File: config.mk
export PLATFORM = ihp-sg13g2
export DESIGN_NAME = trim_pwm_capture
export DESIGN_NICKNAME = d
export VERILOG_FILES = /design/src/rtl/trim_pwm_pkg.sv /design/src/rtl/trim_pwm_edge_sync.sv /design/src/rtl/trim_pwm_capture.sv
export SDC_FILE = /design/constraint.sdc
export NUM_CORES = 1
export LEC_CHECK = 0
export BUFFER_PORTS_ARGS = -buffer_cell sg13g2_buf_2
export CORE_MARGIN = 24
export CORE_UTILIZATION = 50
export DETAILED_ROUTE_END_ITERATION = 7
export PLACE_DENSITY_LB_ADDON = 0.12
export SYNTH_ARGS = -nofsm -noshare
export SYNTH_HDL_FRONTEND = slang
export SYNTH_HIERARCHICAL = 1
export SYNTH_SLANG_ARGS = --single-unit
File: constraint.sdc
create_clock -name clock -period 1 [get_ports clock]
set_input_delay 0.05 -clock clock [delete_from_list [all_inputs] [get_ports clock]]
set_output_delay 0.05 -clock clock [all_outputs]
set_load 0.05 [all_outputs]
File: src/rtl/trim_pwm_pkg.sv
// Shared definitions for the trim PWM generator and capture blocks:
// FSM state encoding and width helpers derived from the PWM resolution.
package trim_pwm_pkg;

  localparam int RES_MIN = 8;
  localparam int RES_MAX = 16;

  typedef enum logic [1:0] {
    ST_IDLE = 2'd0,
    ST_HIGH = 2'd1,
    ST_LOW  = 2'd2
  } state_t;

  // One extra bit so a full 2^res period is representable.
  function automatic int cnt_width(input int res);
    return res + 1;
  endfunction

  function automatic int sat_value(input int res);
    return (2 ** (res + 1)) - 1;
  endfunction

endpackage

File: src/rtl/trim_pwm_edge_sync.sv
// Two-flop synchronizer for the asynchronous PWM input, followed by a
// previous-value flop that yields single-cycle rise and fall strobes.
module trim_pwm_edge_sync (
  input  logic clock,
  input  logic reset,
  input  logic pwm_in,
  output logic level,
  output logic rise,
  output logic fall
);

  logic meta;
  logic sync;
  logic prev;

  always_ff @(posedge clock or negedge reset) begin
    if (!reset) begin
      meta <= 1'b0;
      sync <= 1'b0;
      prev <= 1'b0;
    end else begin
      meta <= pwm_in;
      sync <= meta;
      prev <= sync;
    end
  end

  assign level = sync;
  assign rise  = sync & ~prev;
  assign fall  = ~sync & prev;

endmodule

File: src/rtl/trim_pwm_capture.sv
// Measures high time and period of an incoming PWM waveform in clock cycles;
// one valid pulse per completed period, sticky overflow on counter saturation.
module trim_pwm_capture
  import trim_pwm_pkg::*;
#(
  parameter int Resolution = 8,
  localparam int W = cnt_width(Resolution)
) (
  input  logic         clock,
  input  logic         reset,
  input  logic         en,
  input  logic         pwm_in,
  output logic [W-1:0] high_count,
  output logic [W-1:0] period_count,
  output logic         valid,
  output logic         overflow,
  output logic         level,
  output state_t       state
);

  localparam logic [W-1:0] SAT = W'(sat_value(Resolution));

  // Handshake: valid is a one-cycle strobe with no ready; high_count and
  // period_count change only in the cycle valid is high and hold otherwise.

  logic         rise;
  logic         fall;
  logic [W-1:0] counter;
  logic [W-1:0] high_q;
  logic         sat_seen;
  logic         at_sat;

  trim_pwm_edge_sync u_edge_sync (
    .clock  (clock),
    .reset  (reset),
    .pwm_in (pwm_in),
    .level  (level),
    .rise   (rise),
    .fall   (fall)
  );

  assign at_sat = (counter == SAT);

  always_ff @(posedge clock or negedge reset) begin
    if (!reset) begin
      state        <= ST_IDLE;
      counter      <= '0;
      high_q       <= '0;
      sat_seen     <= 1'b0;
      high_count   <= '0;
      period_count <= '0;
      valid        <= 1'b0;
      overflow     <= 1'b0;
    end else begin
      valid <= 1'b0;
      if (!en) begin
        // Abort: results and the sticky flag are left untouched.
        state    <= ST_IDLE;
        counter  <= '0;
        sat_seen <= 1'b0;
      end else begin
        case (state)
          ST_IDLE: begin
            if (rise) begin
              state    <= ST_HIGH;
              counter  <= W'(1);
              sat_seen <= 1'b0;
            end
          end
          ST_HIGH: begin
            if (fall) begin
              state  <= ST_LOW;
              high_q <= counter;
            end
            if (at_sat) begin
              sat_seen <= 1'b1;
              overflow <= 1'b1;
            end else begin
              counter <= counter + 1'b1;
            end
          end
          ST_LOW: begin
            if (rise) begin
              state    <= ST_HIGH;
              counter  <= W'(1);
              sat_seen <= 1'b0;
              // A saturated period is discarded; the new rise just restarts.
              if (!sat_seen) begin
                high_count   <= high_q;
                period_count <= counter;
                valid        <= 1'b1;
                overflow     <= 1'b0;
              end
            end else if (at_sat) begin
              sat_seen <= 1'b1;
              overflow <= 1'b1;
            end else begin
              counter <= counter + 1'b1;
            end
          end
          default: begin
            state   <= ST_IDLE;
            counter <= '0;
          end
        endcase
      end
    end
  end

endmodule

==> results of run 1 <==
cell families after synthesis:
family | after synthesis | synth area share [%]
and+or+nand+nor | 46 | 12.4
AOI/OAI and AO/OA | 28 | 7.48
muxes | 27 | 14.2
DFF | 44 | 62.1
buffers and inverters | 17 | 3.77
report_power, final:
part	total (mW)	internal, mW	switching, mW
Clock	0.762	0.376	0.386
Sequential	2.43	2.42	0.0147
Combinational	0.199	0.0832	0.116
Total	3.39	2.88	0.517
cell type report:
| class | count | area share (%) |
|---|---|---|
| sequential | 44 | 50.5 |
| multi-input combinational | 101 | 28.0 |
| timing repair buffer | 71 | 16.2 |
| clock buffer | 12 | 3.55 |
| inverter | 10 | 1.27 |
| clock inverter | 4 | 0.507 |
critical path, stage by stage, from the launching register on:
cell	delay [ns]
sg13g2_dfrbpq_2	0.19
sg13g2_nor2b_2	0.09
sg13g2_nand2b_1	0.11
sg13g2_o21ai_1	0.15
sg13g2_nand4_1	0.19
sg13g2_a221oi_1	0.19
layer usage:
metal	share of wire [%]	up-vias	wire length [um]	GRT usage [%]
Metal3	42	47	2450	7.14
Metal5	0.29	-	17	0
Metal2	54	683	3160	12.9
Metal1	-	758	-	-
Metal4	4.3	2	254	0.106
state kept, by name, summed over array words and instances, names as in the netlist:
signal / cells
counter: 9
state: 2
u_edge_sync/prev: 1
period_count: 9
valid: 1
overflow: 1
high_q: 9
high_count: 9
u_edge_sync/meta: 1
sat_seen: 1
u_edge_sync/level: 1
worst paths after layout:
| kind | start | end | slack [ns] | cells past startpoint |
|---|---|---|---|---|
| max | u_edge_sync/level | counter[6] | -0.05 | 5 |
| min | en | sat_seen | 0.04 | 3 |
| max reg2reg | u_edge_sync/level | counter[6] | -0.05 | 5 |
| min reg2reg | u_edge_sync/meta | u_edge_sync/level | 0.20 | 0 |
| max in group asynchronous | reset | period_count[2] | 0.60 | 3 |
| min in group asynchronous | reset | period_count[7] | 0.08 | 1 |
repair_timing:
item | 4_1_cts | 5_1_grt
resized for setup | 4 | 11
pin swaps | 2 | 4
hold buffers | 1 | 0
endpoints found under the setup margin | 8 | 29
setup buffers | 2 | 5
hold endpoints to repair | 1 | 0
through the flow:
| stage | instances | hold WS (ns) | TNS (ns) | power [mW] | util, % |
|---|---|---|---|---|---|
| 6_report | 242 | 0.0418 | -0.517 | 3.39 | 65.1 |
| 5_1_grt | 242 | 0.0349 | -2.16 | 3.51 | 65.1 |
| 4_1_cts | 238 | 0.0281 | 0 | 3.41 | 63.9 |
| 3_5_place_dp | 219 | 0.146 | -0.0764 | 2.65 | 60.6 |
| 3_3_place_gp | 219 | 0.143 | 0 | 2.64 | 60.6 |
| 2_1_floorplan | 162 | 0.0822 | -1.90 | 2.57 | - |
synth_stat cells (all sizes together):
master / number / share of area (%)
and3: 1 / 0.37
buf: 7 / 2.2
nand2: 7 / 1.5
and4: 1 / 0.42
inv: 10 / 1.6
nor4: 1 / 0.31
nor2b: 4 / 1.0
nand3: 2 / 0.52
o21ai: 16 / 4.2
nand3b: 2 / 0.73
dfrbpq: 44 / 62
nor2: 10 / 2.1
a21oi: 11 / 2.9
or4: 1 / 0.47
mux2: 27 / 14
nand2b: 4 / 1.0
or3: 1 / 0.37
a221oi: 1 / 0.42
nand4: 3 / 0.94
or2: 1 / 0.31
nor3: 5 / 1.5
and2: 3 / 0.78
==> metrics.sh, run 1 <==
FIN_SKEW_NS=0.00283
TIMING.MAX_CAP.VIOLATIONS=0
DIE_H_UM=131
POSTSYNTHCELLCOUNT=162
CTS_NUM_SINKS=44
NNETSFINAL=241
DETAILEDPLACE.WORSTSLACK_NS=-0.0259
RESULT_OF_THE_RUN='finished with violations'
ROUTED_WIRELENGTH_UM=5880
DRCVIOLATIONCOUNT=0
SYN_AVG_CELL_AREA_UM2=21.4
FAILED_CHECKS='setup timing'
POSTSYNTHNETCOUNT=166
SYNTH.LIB_CELLS_USED.DISTINCT=26
GRT_SETUP_UNREPAIRED='yes'
FIN_CRIT_SH_PCT=105
FLOORPLAN.IO_PINS=27
CTS.PATH.MAX_BUFFERS=2
AREA_GROWTH_SYN_TO_LAYOUT_PCT=23.7
WORST_SLEW_PIN_SLEW_NS=0.219
TAPS=0
GRT_USAGE_PCT=4.86
HTREE_LEVELS=3
GRT_MAX_DEGREE=9
WORST-ENDPOINT-ARRIVAL_NS=1.13
ROUTED_WIRE_LENGTH_PER_INSTANCE_UM=24.3
FP.DIEAREA_MM2=0.0172
POWER.LEAKAGE_nW=170
STD_CELL_ROWS=21
MAX-VDD-IR-DROP_mV=5.38
CORE_MM2=0.00659
YOSYSSEQAREASHARE_PCT=62.1
FINAL_CELL_AREA_MM2=0.00429
PLACED_AREA_MM2=0.00399
SYNTH-WARNING-COUNT=4
VIAS_PER_CELL=6.16
DIE_W_UM=131
INPUT_OUTPUT_BUFFERS=26
SLEW_HEADROOM_PCT=91.3
FANOUT_VIOLATIONS=0
GRT_FIRST_PASS_WIRELENGTH_UM=9240
ANTENNA_LEFT=0
CP-END-KIND='register'
ACHIEVABLE-FREQUENCY_MHz=953
CTS-BUFFERS-INSERTED=9
DETAILEDPLACEMENTHPWL_UM=4370
ROUTED-VIA-COUNT=1490
YOSYS_REGISTER_BITS=44
LAYOUT.CELLS.MOST_COMMON='sg13g2_dfrbpq_1'
REQUIRED_WORST_ENDPOINT_NS=1.08
TRITONCTS='done'
INITIAL_CORE_UTIL_PCT=52.6
REGISTER_CLOCK_PIN_SLEW_ON_THE_REPORTED_WORST_SETUP_AND_HOLD_PATHS_NS=0.04
ANTENNA_CELLS_INSERTED=0
ANTENNA_FOUND_INITIAL=0
CLK-INSERTION-DELAY-LATE_NS=0.22
GP_CONGESTION=0.476
DR.FIRST_ITER.DRC_COUNT=110
LAYOUT-DRIVE-GT1-SHARE_PCT=28.1
N_FILL_CELL=329
FINAL_HOLD_VIOL_COUNT=0
FIRST_GLOBAL_VIAS=1471
GRT-OVFL-TOTAL=0
CTS-ROOT-BUF='sg13g2_buf_4'
FF_LATCH_AREA_MM2=0.00217
MULTI_INPUT_AREA_MM2=0.00120
FINAL-MAX-SLEW-VIOLATION-COUNT=0
WORST-PATH-MAX-FANOUT=3
HP-CLASS='input pin to register'
SETUP-VIOLATIONS-FINAL=22
WORSTSETUPPATHTYPE='register to register'
CRITICAL_PATH.STARTPOINT_TYPE='register'
POWER-PER-CELL-AREA_mW_PER_MM2=790
WORST_SLACK_NS=-0.0496
POST_SYNTH_INSTANCE_AREA_MM2=0.00347
DETAILEDROUTE.FIRSTPASSITERATIONCOUNT=4
FINALCRITICALPERIOD_NS=1.05
MOSTFREQUENTLAYOUTCELLS='sg13g2_dfrbpq_1 (38), sg13g2_buf_2 (37), sg13g2_buf_1 (29)'
No activity file was read; power rests on OpenSTA's default activity.
==> run 2: changes to the inputs <==
--- a/config.mk
+++ b/config.mk
@@ -7,7 +7,7 @@
 export LEC_CHECK = 0
 export BUFFER_PORTS_ARGS = -buffer_cell sg13g2_buf_2
 export CORE_MARGIN = 24
-export CORE_UTILIZATION = 50
+export CORE_UTILIZATION = 40
 export DETAILED_ROUTE_END_ITERATION = 7
 export PLACE_DENSITY_LB_ADDON = 0.12
 export SYNTH_ARGS = -nofsm -noshare
==> run 2 against run 1 <==
Against the previous run: the run still ends with setup timing unresolved; fmax rose by 4.3%; worst hold slack got worse by 0.013 ns; critical path depth did not move; count of clock-buffer cells in the layout did not move; sequential power barely moved; critical endpoint unchanged.
==> metrics.sh, run 2 (synthesis gave the netlist of run 1 again) <==
ANTENNA_CELLS_INSERTED=0  # unchanged
FP.DIEAREA_MM2=0.0199  # was 0.0172 mm2
GRT_FIRST_PASS_WIRELENGTH_UM=9240  # unchanged
DETAILEDROUTE.FIRSTPASSITERATIONCOUNT=4  # unchanged
SETUP-VIOLATIONS-FINAL=2  # was 22
MOSTFREQUENTLAYOUTCELLS='sg13g2_dfrbpq_1 (37), sg13g2_buf_2 (37), sg13g2_buf_1 (27)'  # was sg13g2_dfrbpq_1 (38), sg13g2_buf_2 (37), sg13g2_buf_1 (29)
FINALCRITICALPERIOD_NS=1.01  # was 1.05 ns
N_FILL_CELL=430  # was 329
POWER.LEAKAGE_nW=269  # was 170 nW
SLEW_HEADROOM_PCT=91.6  # was 91.3%
ACHIEVABLE-FREQUENCY_MHz=994  # was 953 MHz
REG2REG_FROM='u_edge_sync/level'  # unchanged
DETAILEDPLACE.WORSTSLACK_NS=-0.0316  # was -0.0259 ns
REQUIRED_WORST_ENDPOINT_NS=1.07  # was 1.08 ns
HP-CLASS='input pin to async pin'  # was input pin to register
FINAL-MAX-SLEW-VIOLATION-COUNT=0  # unchanged
CRITICAL_PATH.CELL_CHAIN='nor2b_2 -> nand2b_1 -> o21ai_1 -> nand4_1 -> a221oi_1'  # unchanged
DETAILEDPLACEMENTHPWL_UM=4300  # was 4370 um
R2R-END='counter[6]'  # unchanged
STD_CELL_ROWS=23  # was 21
DIE_H_UM=141  # was 131 um
ROUTED_WIRELENGTH_UM=5790  # was 5880 um
RESULT_OF_THE_RUN='finished with violations'  # unchanged
METAL4_USAGE_PCT=0  # was 0.106%
LAYOUT-DRIVE-GT1-SHARE_PCT=27.7  # was 28.1%
TIMING.MAX_CAP.VIOLATIONS=0  # unchanged
TAPS=0  # unchanged
GROUTE.LAYER.METAL2.USAGE_PCT=10.7  # was 12.9%
CRIT_START='u_edge_sync/level'  # unchanged
HTREE_LEVELS=3  # unchanged
TRITONCTS='done'  # unchanged
FIRST_GLOBAL_VIAS=1468  # was 1,471
ANTENNA_LEFT=0  # unchanged
WORST_SLEW_PIN_SLEW_NS=0.212  # was 0.219 ns
DPL_CELLS=216  # was 219
FAILED_CHECKS='setup timing'  # unchanged
INITIAL_CORE_UTIL_PCT=42.9  # was 52.6%
CTS_NUM_SINKS=44  # unchanged
CP-END-KIND='register'  # unchanged
CLK-INSERTION-DELAY-LATE_NS=0.23  # was 0.22 ns
DRCVIOLATIONCOUNT=0  # unchanged
GRT_SETUP_UNREPAIRED='yes'  # unchanged
FF_LATCH_AREA_MM2=0.00217  # about the same
AREA_GROWTH_SYN_TO_LAYOUT_PCT=21.9  # was 23.7%
VIAS_PER_CELL=5.92  # was 6.16
NNETSFINAL=237  # was 241
POWER-PER-CELL-AREA_mW_PER_MM2=805  # was 790 mW/mm2
ROUTED_WIRE_LENGTH_PER_INSTANCE_UM=24.3  # about the same
MULTI_INPUT_AREA_MM2=0.00120  # about the same
DR.FIRST_ITER.DRC_COUNT=71  # was 110
FIN_CRIT_SH_PCT=101  # was 105%
RR_WORST_DEPTH=5  # unchanged
WORST_SLACK_NS=-0.00620  # was -0.0496 ns
CTS-ROOT-BUF='sg13g2_buf_4'  # unchanged
TIMING.CRITICAL_PATH.SLOWEST_CELL_DELAY_NS=0.20  # was 0.19 ns
GLOBAL_ROUTE.USAGE.METAL3_PCT=6.82  # was 7.14%
CTS-BUFFERS-INSERTED=9  # unchanged
WORST-PATH-MAX-FANOUT=3  # unchanged
WORST-ENDPOINT-ARRIVAL_NS=1.08  # was 1.13 ns
GRT-OVFL-TOTAL=0  # unchanged
GRT_MAX_DEGREE=9  # unchanged
WORSTSETUPPATHTYPE='register to register'  # unchanged
FANOUT_VIOLATIONS=0  # unchanged
GR-MAX-USAGE-LAYER='Metal2'  # unchanged
FINAL_HOLD_VIOL_COUNT=0  # unchanged
WORST_PATH_MAX_DELAY_CELL='sg13g2_a221oi_1'  # was sg13g2_dfrbpq_2
GRT_USAGE_PCT=4.27  # was 4.86%
DIE_W_UM=141  # was 131 um
GP_CONGESTION=0.492  # was 0.476
LAYOUTNONFILLERINSTCOUNT=238  # was 242
FLOORPLAN.IO_PINS=27  # unchanged
INPUT_OUTPUT_BUFFERS=26  # unchanged
ROUTED-VIA-COUNT=1408  # was 1,490
CTS.PATH.MAX_BUFFERS=2  # unchanged
CORE_MM2=0.00810  # was 0.00659 mm2
REGISTER_CLOCK_PIN_SLEW_ON_THE_REPORTED_WORST_SETUP_AND_HOLD_PATHS_NS=0.05  # was 0.04 ns
REG2REG_SETUP_SLACK_NS=-0.006  # was -0.05 ns
FIN_SKEW_NS=0.00739  # was 0.00283 ns
ANTENNA_FOUND_INITIAL=0  # unchanged
CRITICAL_PATH.STARTPOINT_TYPE='register'  # unchanged
MAX-VDD-IR-DROP_mV=5.79  # was 5.38 mV
[run 2: layout make-up]
| class | instances | share of cell area [%] |
|---|---|---|
| Sequential cell | 44 | 51.3 |
| Multi-Input combinational cell | 101 | 28.5 |
| Timing Repair Buffer | 67 | 14.8 |
| Clock buffer | 12 | 3.61 |
| Inverter | 10 | 1.29 |
| Clock inverter | 4 | 0.515 |
[run 2: worst max-delay path, delay by kind of cell, from the launching register on]
kind / cells / cell delay [ns]
AOI/OAI and AO/OA: 2 / 0.34
and+or+nand+nor: 3 / 0.33
DFF: 1 / 0.19
[run 2: metrics by stage]
step | util, % | hold WS (ns) | area (um2) | setup TNS [ns] | total power, mW
finish | 52.2 | 0.0285 | 4230 | -0.00747 | 3.40
global route | 52.2 | 0.0129 | 4230 | -1.53 | 3.51
CTS | 51.5 | 0.0251 | 4170 | -0.0168 | 3.42
detailed placement | 48.9 | 0.141 | 3960 | -0.0316 | 2.64
global placement | 48.9 | 0.143 | 3960 | 0 | 2.64
floorplan | - | 0.0822 | 3520 | -1.90 | 2.57
[run 2: worst max path at each step]
stage | endpoint | slack, ns
2_1_floorplan | counter[3] | -0.08
3_3_place_gp | high_q[7] | 0.008
3_5_place_dp | counter[6] | -0.03
4_1_cts | counter[6] | -0.02
5_1_grt | counter[6] | -0.1
6_report | counter[6] | -0.006
[run 2: report_power, final]
part | switching (mW) | total, mW | internal, mW
registers | 0.0137 | 2.43 | 2.42
clock network | 0.407 | 0.784 | 0.376
logic | 0.113 | 0.188 | 0.0747
[run 2: layer usage]
layer	up-vias	part of all wire [%]	wire, um
Metal5	-	0	0
Metal4	0	1.6	94
Metal3	29	45	2620
Metal2	636	53	3080
Metal1	743	-	-
[run 2: repair_timing]
item,in CTS,in global routing
setup buffers,3,2
resized for setup,0,11
pin swaps,3,3
endpoints found under the hold margin,1,0
hold buffers,1,0
setup endpoints to repair,1,38
==> run 3: changes to the inputs <==
--- a/config.mk
+++ b/config.mk
@@ -12,5 +12,4 @@
 export PLACE_DENSITY_LB_ADDON = 0.12
 export SYNTH_ARGS = -nofsm -noshare
 export SYNTH_HDL_FRONTEND = slang
-export SYNTH_HIERARCHICAL = 1
 export SYNTH_SLANG_ARGS = --single-unit
==> constraint.sdc (replaced) <==
create_clock -name clock -period 1.08 [get_ports clock]
set_input_delay 0.054 -clock clock [delete_from_list [all_inputs] [get_ports clock]]
set_output_delay 0.054 -clock clock [all_outputs]
set_load 0.05 [all_outputs]
==> run 3 against run 2 <==
Against the previous run: the flow now finishes without violations; global-route usage up 0.28 points; synthesized area is 2.8% higher; sequential power down 8%; fmax is 1.2% lower; largest power group unchanged.
==> metrics.sh, run 3 <==
ANTENNA_LEFT=0  # unchanged
DRCVIOLATIONCOUNT=0  # unchanged
SLEW_HEADROOM_PCT=93.1  # was 91.6%
CTS-ROOT-BUF='sg13g2_buf_4'  # unchanged
FANOUT_VIOLATIONS=0  # unchanged
SYNTH-WARNING-COUNT=1  # was 4
WORST-ENDPOINT-ARRIVAL_NS=1.13  # was 1.08 ns
YOSYSTOPAREACELLSHARE_PCT=60.5  # was 62.1%
HTREE_LEVELS=3  # unchanged
WORST-PATH-MAX-FANOUT=7  # was 3
TIMING.CRITICAL_PATH.SLOWEST_CELL_DELAY_NS=0.19  # was 0.20 ns
TOTAL_SWITCHING_POWER_uW=476  # was 534 uW
SYNTHDOMINANTAREACELLTYPE='sg13g2_dfrbpq_1'  # unchanged
TIMING.MAX_CAP.VIOLATIONS=0  # unchanged
WORSTSETUPPATHTYPE='register to register'  # unchanged
WORST_PATH_MAX_DELAY_CELL='sg13g2_dfrbpq_1'  # was sg13g2_a221oi_1
HP-CLASS='input pin to async pin'  # unchanged
PWR-SHARE-CLK_PCT=23.2  # was 23.0%
DIE_H_UM=142  # was 141 um
MAX-VDD-IR-DROP_mV=5.56  # was 5.79 mV
RR_WORST_DEPTH=5  # unchanged
YS_TOP_CELLS_BY_COUNT='sg13g2_dfrbpq_1 (44), sg13g2_mux2_1 (25), sg13g2_nand2_1 (10), sg13g2_inv_1 (8), sg13g2_nand3_1 (7)'  # was sg13g2_dfrbpq_1 (44), sg13g2_mux2_1 (25), sg13g2_o21ai_1 (16), sg13g2_a21oi_1 (11)
TAPS=0  # unchanged
DIE_W_UM=142  # was 141 um
ROUTED-VIA-COUNT=1438  # was 1,408
FIRST_GLOBAL_VIAS=1522  # was 1,468
GRT_USAGE_PCT=4.55  # was 4.27%
POSTSYNTHNETCOUNT=164  # was 166
GP_CONGESTION=0.460  # was 0.492
POWER-PER-CELL-AREA_mW_PER_MM2=742  # was 805 mW/mm2
DPL_CELLS=210  # was 216
GRT-OVFL-TOTAL=0  # unchanged
FIN_SKEW_NS=0.00848  # was 0.00739 ns
GRT_SETUP_UNREPAIRED='yes'  # unchanged
CP_TOP_FAMILY='simple AND/OR/NAND/NOR gates'  # was compound AO/OA/AOI/OAI gates
CORE_MM2=0.00853  # was 0.00810 mm2
NNETSFINAL=228  # was 237
LAYOUTNONFILLERINSTCOUNT=229  # was 238
CRIT_BUF_INV=1  # was 0
REQUIRED_WORST_ENDPOINT_NS=1.19  # was 1.07 ns
LAYOUT-DRIVE-GT1-SHARE_PCT=24.9  # was 27.7%
COMBPWRFRAC_PCT=4.7  # was 5.5%
SETUP-VIOLATIONS-FINAL=0  # was 2
ROUTE.METAL4.WL_UM=115  # was 94 um
STD_CELL_ROWS=24  # was 23
TRITONCTS='done'  # unchanged
SYNTH.TOP_CELLS.BY_AREA='sg13g2_dfrbpq_1 (60%), sg13g2_mux2_1 (13%), sg13g2_a221oi_1 (2.4%)'  # was sg13g2_dfrbpq_1 (62%), sg13g2_mux2_1 (13%), sg13g2_o21ai_1 (4.2%)
FINAL_HOLD_VIOL_COUNT=0  # unchanged
FIN_CRIT_SH_PCT=94.3  # was 101%
CLK-INSERTION-DELAY-LATE_NS=0.23  # about the same
RESULT_OF_THE_RUN='completed'  # was finished with violations
DETAILEDROUTE.FIRSTPASSITERATIONCOUNT=4  # unchanged
INTERNAL-POWER_mW=2.63  # was 2.87 mW
ACHIEVABLE-FREQUENCY_MHz=981  # was 994 MHz
VIAS_PER_CELL=6.28  # was 5.92
POSTSYNTHCELLCOUNT=160  # was 162
ROUTED_WIRELENGTH_UM=6090  # was 5790 um
FINAL-MAX-SLEW-VIOLATION-COUNT=0  # unchanged
CTS_NUM_SINKS=44  # unchanged
AREA_GROWTH_SYN_TO_LAYOUT_PCT=17.6  # was 21.9%
CTS.PATH.MAX_BUFFERS=2  # unchanged
WORST_SLEW_PIN_SLEW_NS=0.174  # was 0.212 ns
REGISTER_CLOCK_PIN_SLEW_ON_THE_REPORTED_WORST_SETUP_AND_HOLD_PATHS_NS=0.05  # about the same
CTS-BUFFERS-INSERTED=9  # unchanged
INITIAL_CORE_UTIL_PCT=41.8  # was 42.9%
YOSYSSEQAREASHARE_PCT=60.5  # was 62.1%
WL_METAL2_UM=3220  # was 3080 um
DR.FIRST_ITER.DRC_COUNT=124  # was 71
GRT_FIRST_PASS_WIRELENGTH_UM=10100  # was 9240 um
SYN_AVG_CELL_AREA_UM2=22.3  # was 21.4 um2
POST_SYNTH_INSTANCE_AREA_MM2=0.00357  # was 0.00347 mm2
POWER_FRAC_SEQ_PCT=72.1  # was 71.4%
PATH_DEPTH=5  # unchanged
SYNTH.MOST_COMMON_CELL='sg13g2_dfrbpq_1'  # unchanged
MOSTFREQUENTLAYOUTCELLS='sg13g2_dfrbpq_1 (40), sg13g2_buf_2 (33), sg13g2_buf_1 (27)'  # was sg13g2_dfrbpq_1 (37), sg13g2_buf_2 (37), sg13g2_buf_1 (27)
ANTENNA_FOUND_INITIAL=0  # unchanged
TOP_LAYER='Metal4'  # unchanged
CRITICAL_PATH.STARTPOINT_TYPE='register'  # unchanged
GRT_MAX_DEGREE=9  # unchanged
CP-END-KIND='register'  # unchanged
INPUT_OUTPUT_BUFFERS=26  # unchanged
SYNTH.LIB_CELLS_USED.DISTINCT=28  # was 26
POWER.LEAKAGE_nW=295  # was 269 nW
FLOORPLAN.IO_PINS=27  # unchanged
P_SW_SHARE_PCT=15.3  # was 15.7%
DETAILEDPLACEMENTHPWL_UM=4630  # was 4300 um
LAYOUT.CELLS.MOST_COMMON='sg13g2_dfrbpq_1'
FP.DIEAREA_MM2=0.0203  # was 0.0199 mm2
FINALCRITICALPERIOD_NS=1.02  # was 1.01 ns
METAL3_WIRELENGTH_UM=2760  # was 2620 um
FINALSETUPTNS_NS=0  # was -0.00747 ns
CRITICAL_PATH.CELL_CHAIN='and4_1 -> buf_1 -> nand3_1 -> a221oi_1 -> or3_1'  # was nor2b_2 -> nand2b_1 -> o21ai_1 -> nand4_1 -> a221oi_1
YOSYS_REGISTER_BITS=44  # unchanged
SYNTH_TOP_FLOP_CELL='sg13g2_dfrbpq_1'  # unchanged
ANTENNA_CELLS_INSERTED=0  # unchanged
ROUTED_WIRE_LENGTH_PER_INSTANCE_UM=26.6  # was 24.3 um
-- run 3: path summary, 6_finish.rpt --
kind | startpoint | endpoint | slack (ns)
worst max-delay path | counter[1] | counter[5] | 0.06
worst max register to register | counter[1] | counter[5] | 0.06
worst min register to register | u_edge_sync.meta | u_edge_sync.level | 0.20
min in group clock | en | sat_seen | 0.07
max in group asynchronous | reset | high_q[3] | 0.63
worst min-delay path | reset | counter[6] | 0.07
-- run 3: metal layers --
metal   vias to the layer above  track usage [%]
Metal1                      745                -
Metal5                        -                0
Metal3                       28             7.14
Metal2                      665             11.5
Metal4                        0           0.0693
-- run 3: logic make-up after synthesis --
logic type	after synthesis	synth area share (%)
and+or+nand+nor	50	13.7
AOI/OAI and AO/OA	22	7.07
muxes	27	13.8
DFF	44	60.5
buffers and inverters	17	4.89
-- run 3: repair_timing --
item | 4_1_cts | 5_1_grt
endpoints found under the hold margin | 1 | 0
gates resized for setup | 1 | 7
pin swaps | 0 | 4
endpoints found under the setup margin | 1 | 13
setup buffers | 0 | 2
hold buffers | 1 | 0
-- run 3: area by class of cell --
type	count	area, um2
Clock buffer	12	152
Fill cell	487	4340
Inverter	8	43.5
Multi-Input combinational cell	99	1240
Timing Repair Buffer	62	566
Clock inverter	4	21.8
Sequential cell	44	2160
-- run 3: through the flow --
stage / instance area, um2 / utilization (%) / total power, mW / hold WS, ns / worst slack [ns]
4_1_cts: 4160 / 48.7 / 3.13 / 0.0589 / 0.0102
3_5_place_dp: 3970 / 46.5 / 2.41 / 0.146 / -0.000927
2_1_floorplan: 3570 / - / 2.35 / 0.0862 / 0.00593
5_1_grt: 4190 / 49.1 / 3.22 / 0.0518 / -0.0268
6_report: 4190 / 49.1 / 3.11 / 0.0660 / 0.0611
3_3_place_gp: 3970 / 46.5 / 2.41 / 0.148 / -0.00941
-- run 3: power groups by stage --
| stage | combinational [mW] | clock, mW | sequential [mW] |
|---|---|---|---|
| 6_report | 0.146 | 0.721 | 2.24 |
| 3_5_place_dp | 0.141 | 0 | 2.27 |
| 3_3_place_gp | 0.138 | 0 | 2.27 |
| 5_1_grt | 0.163 | 0.819 | 2.24 |
| 2_1_floorplan | 0.0702 | 0 | 2.28 |
| 4_1_cts | 0.144 | 0.752 | 2.24 |
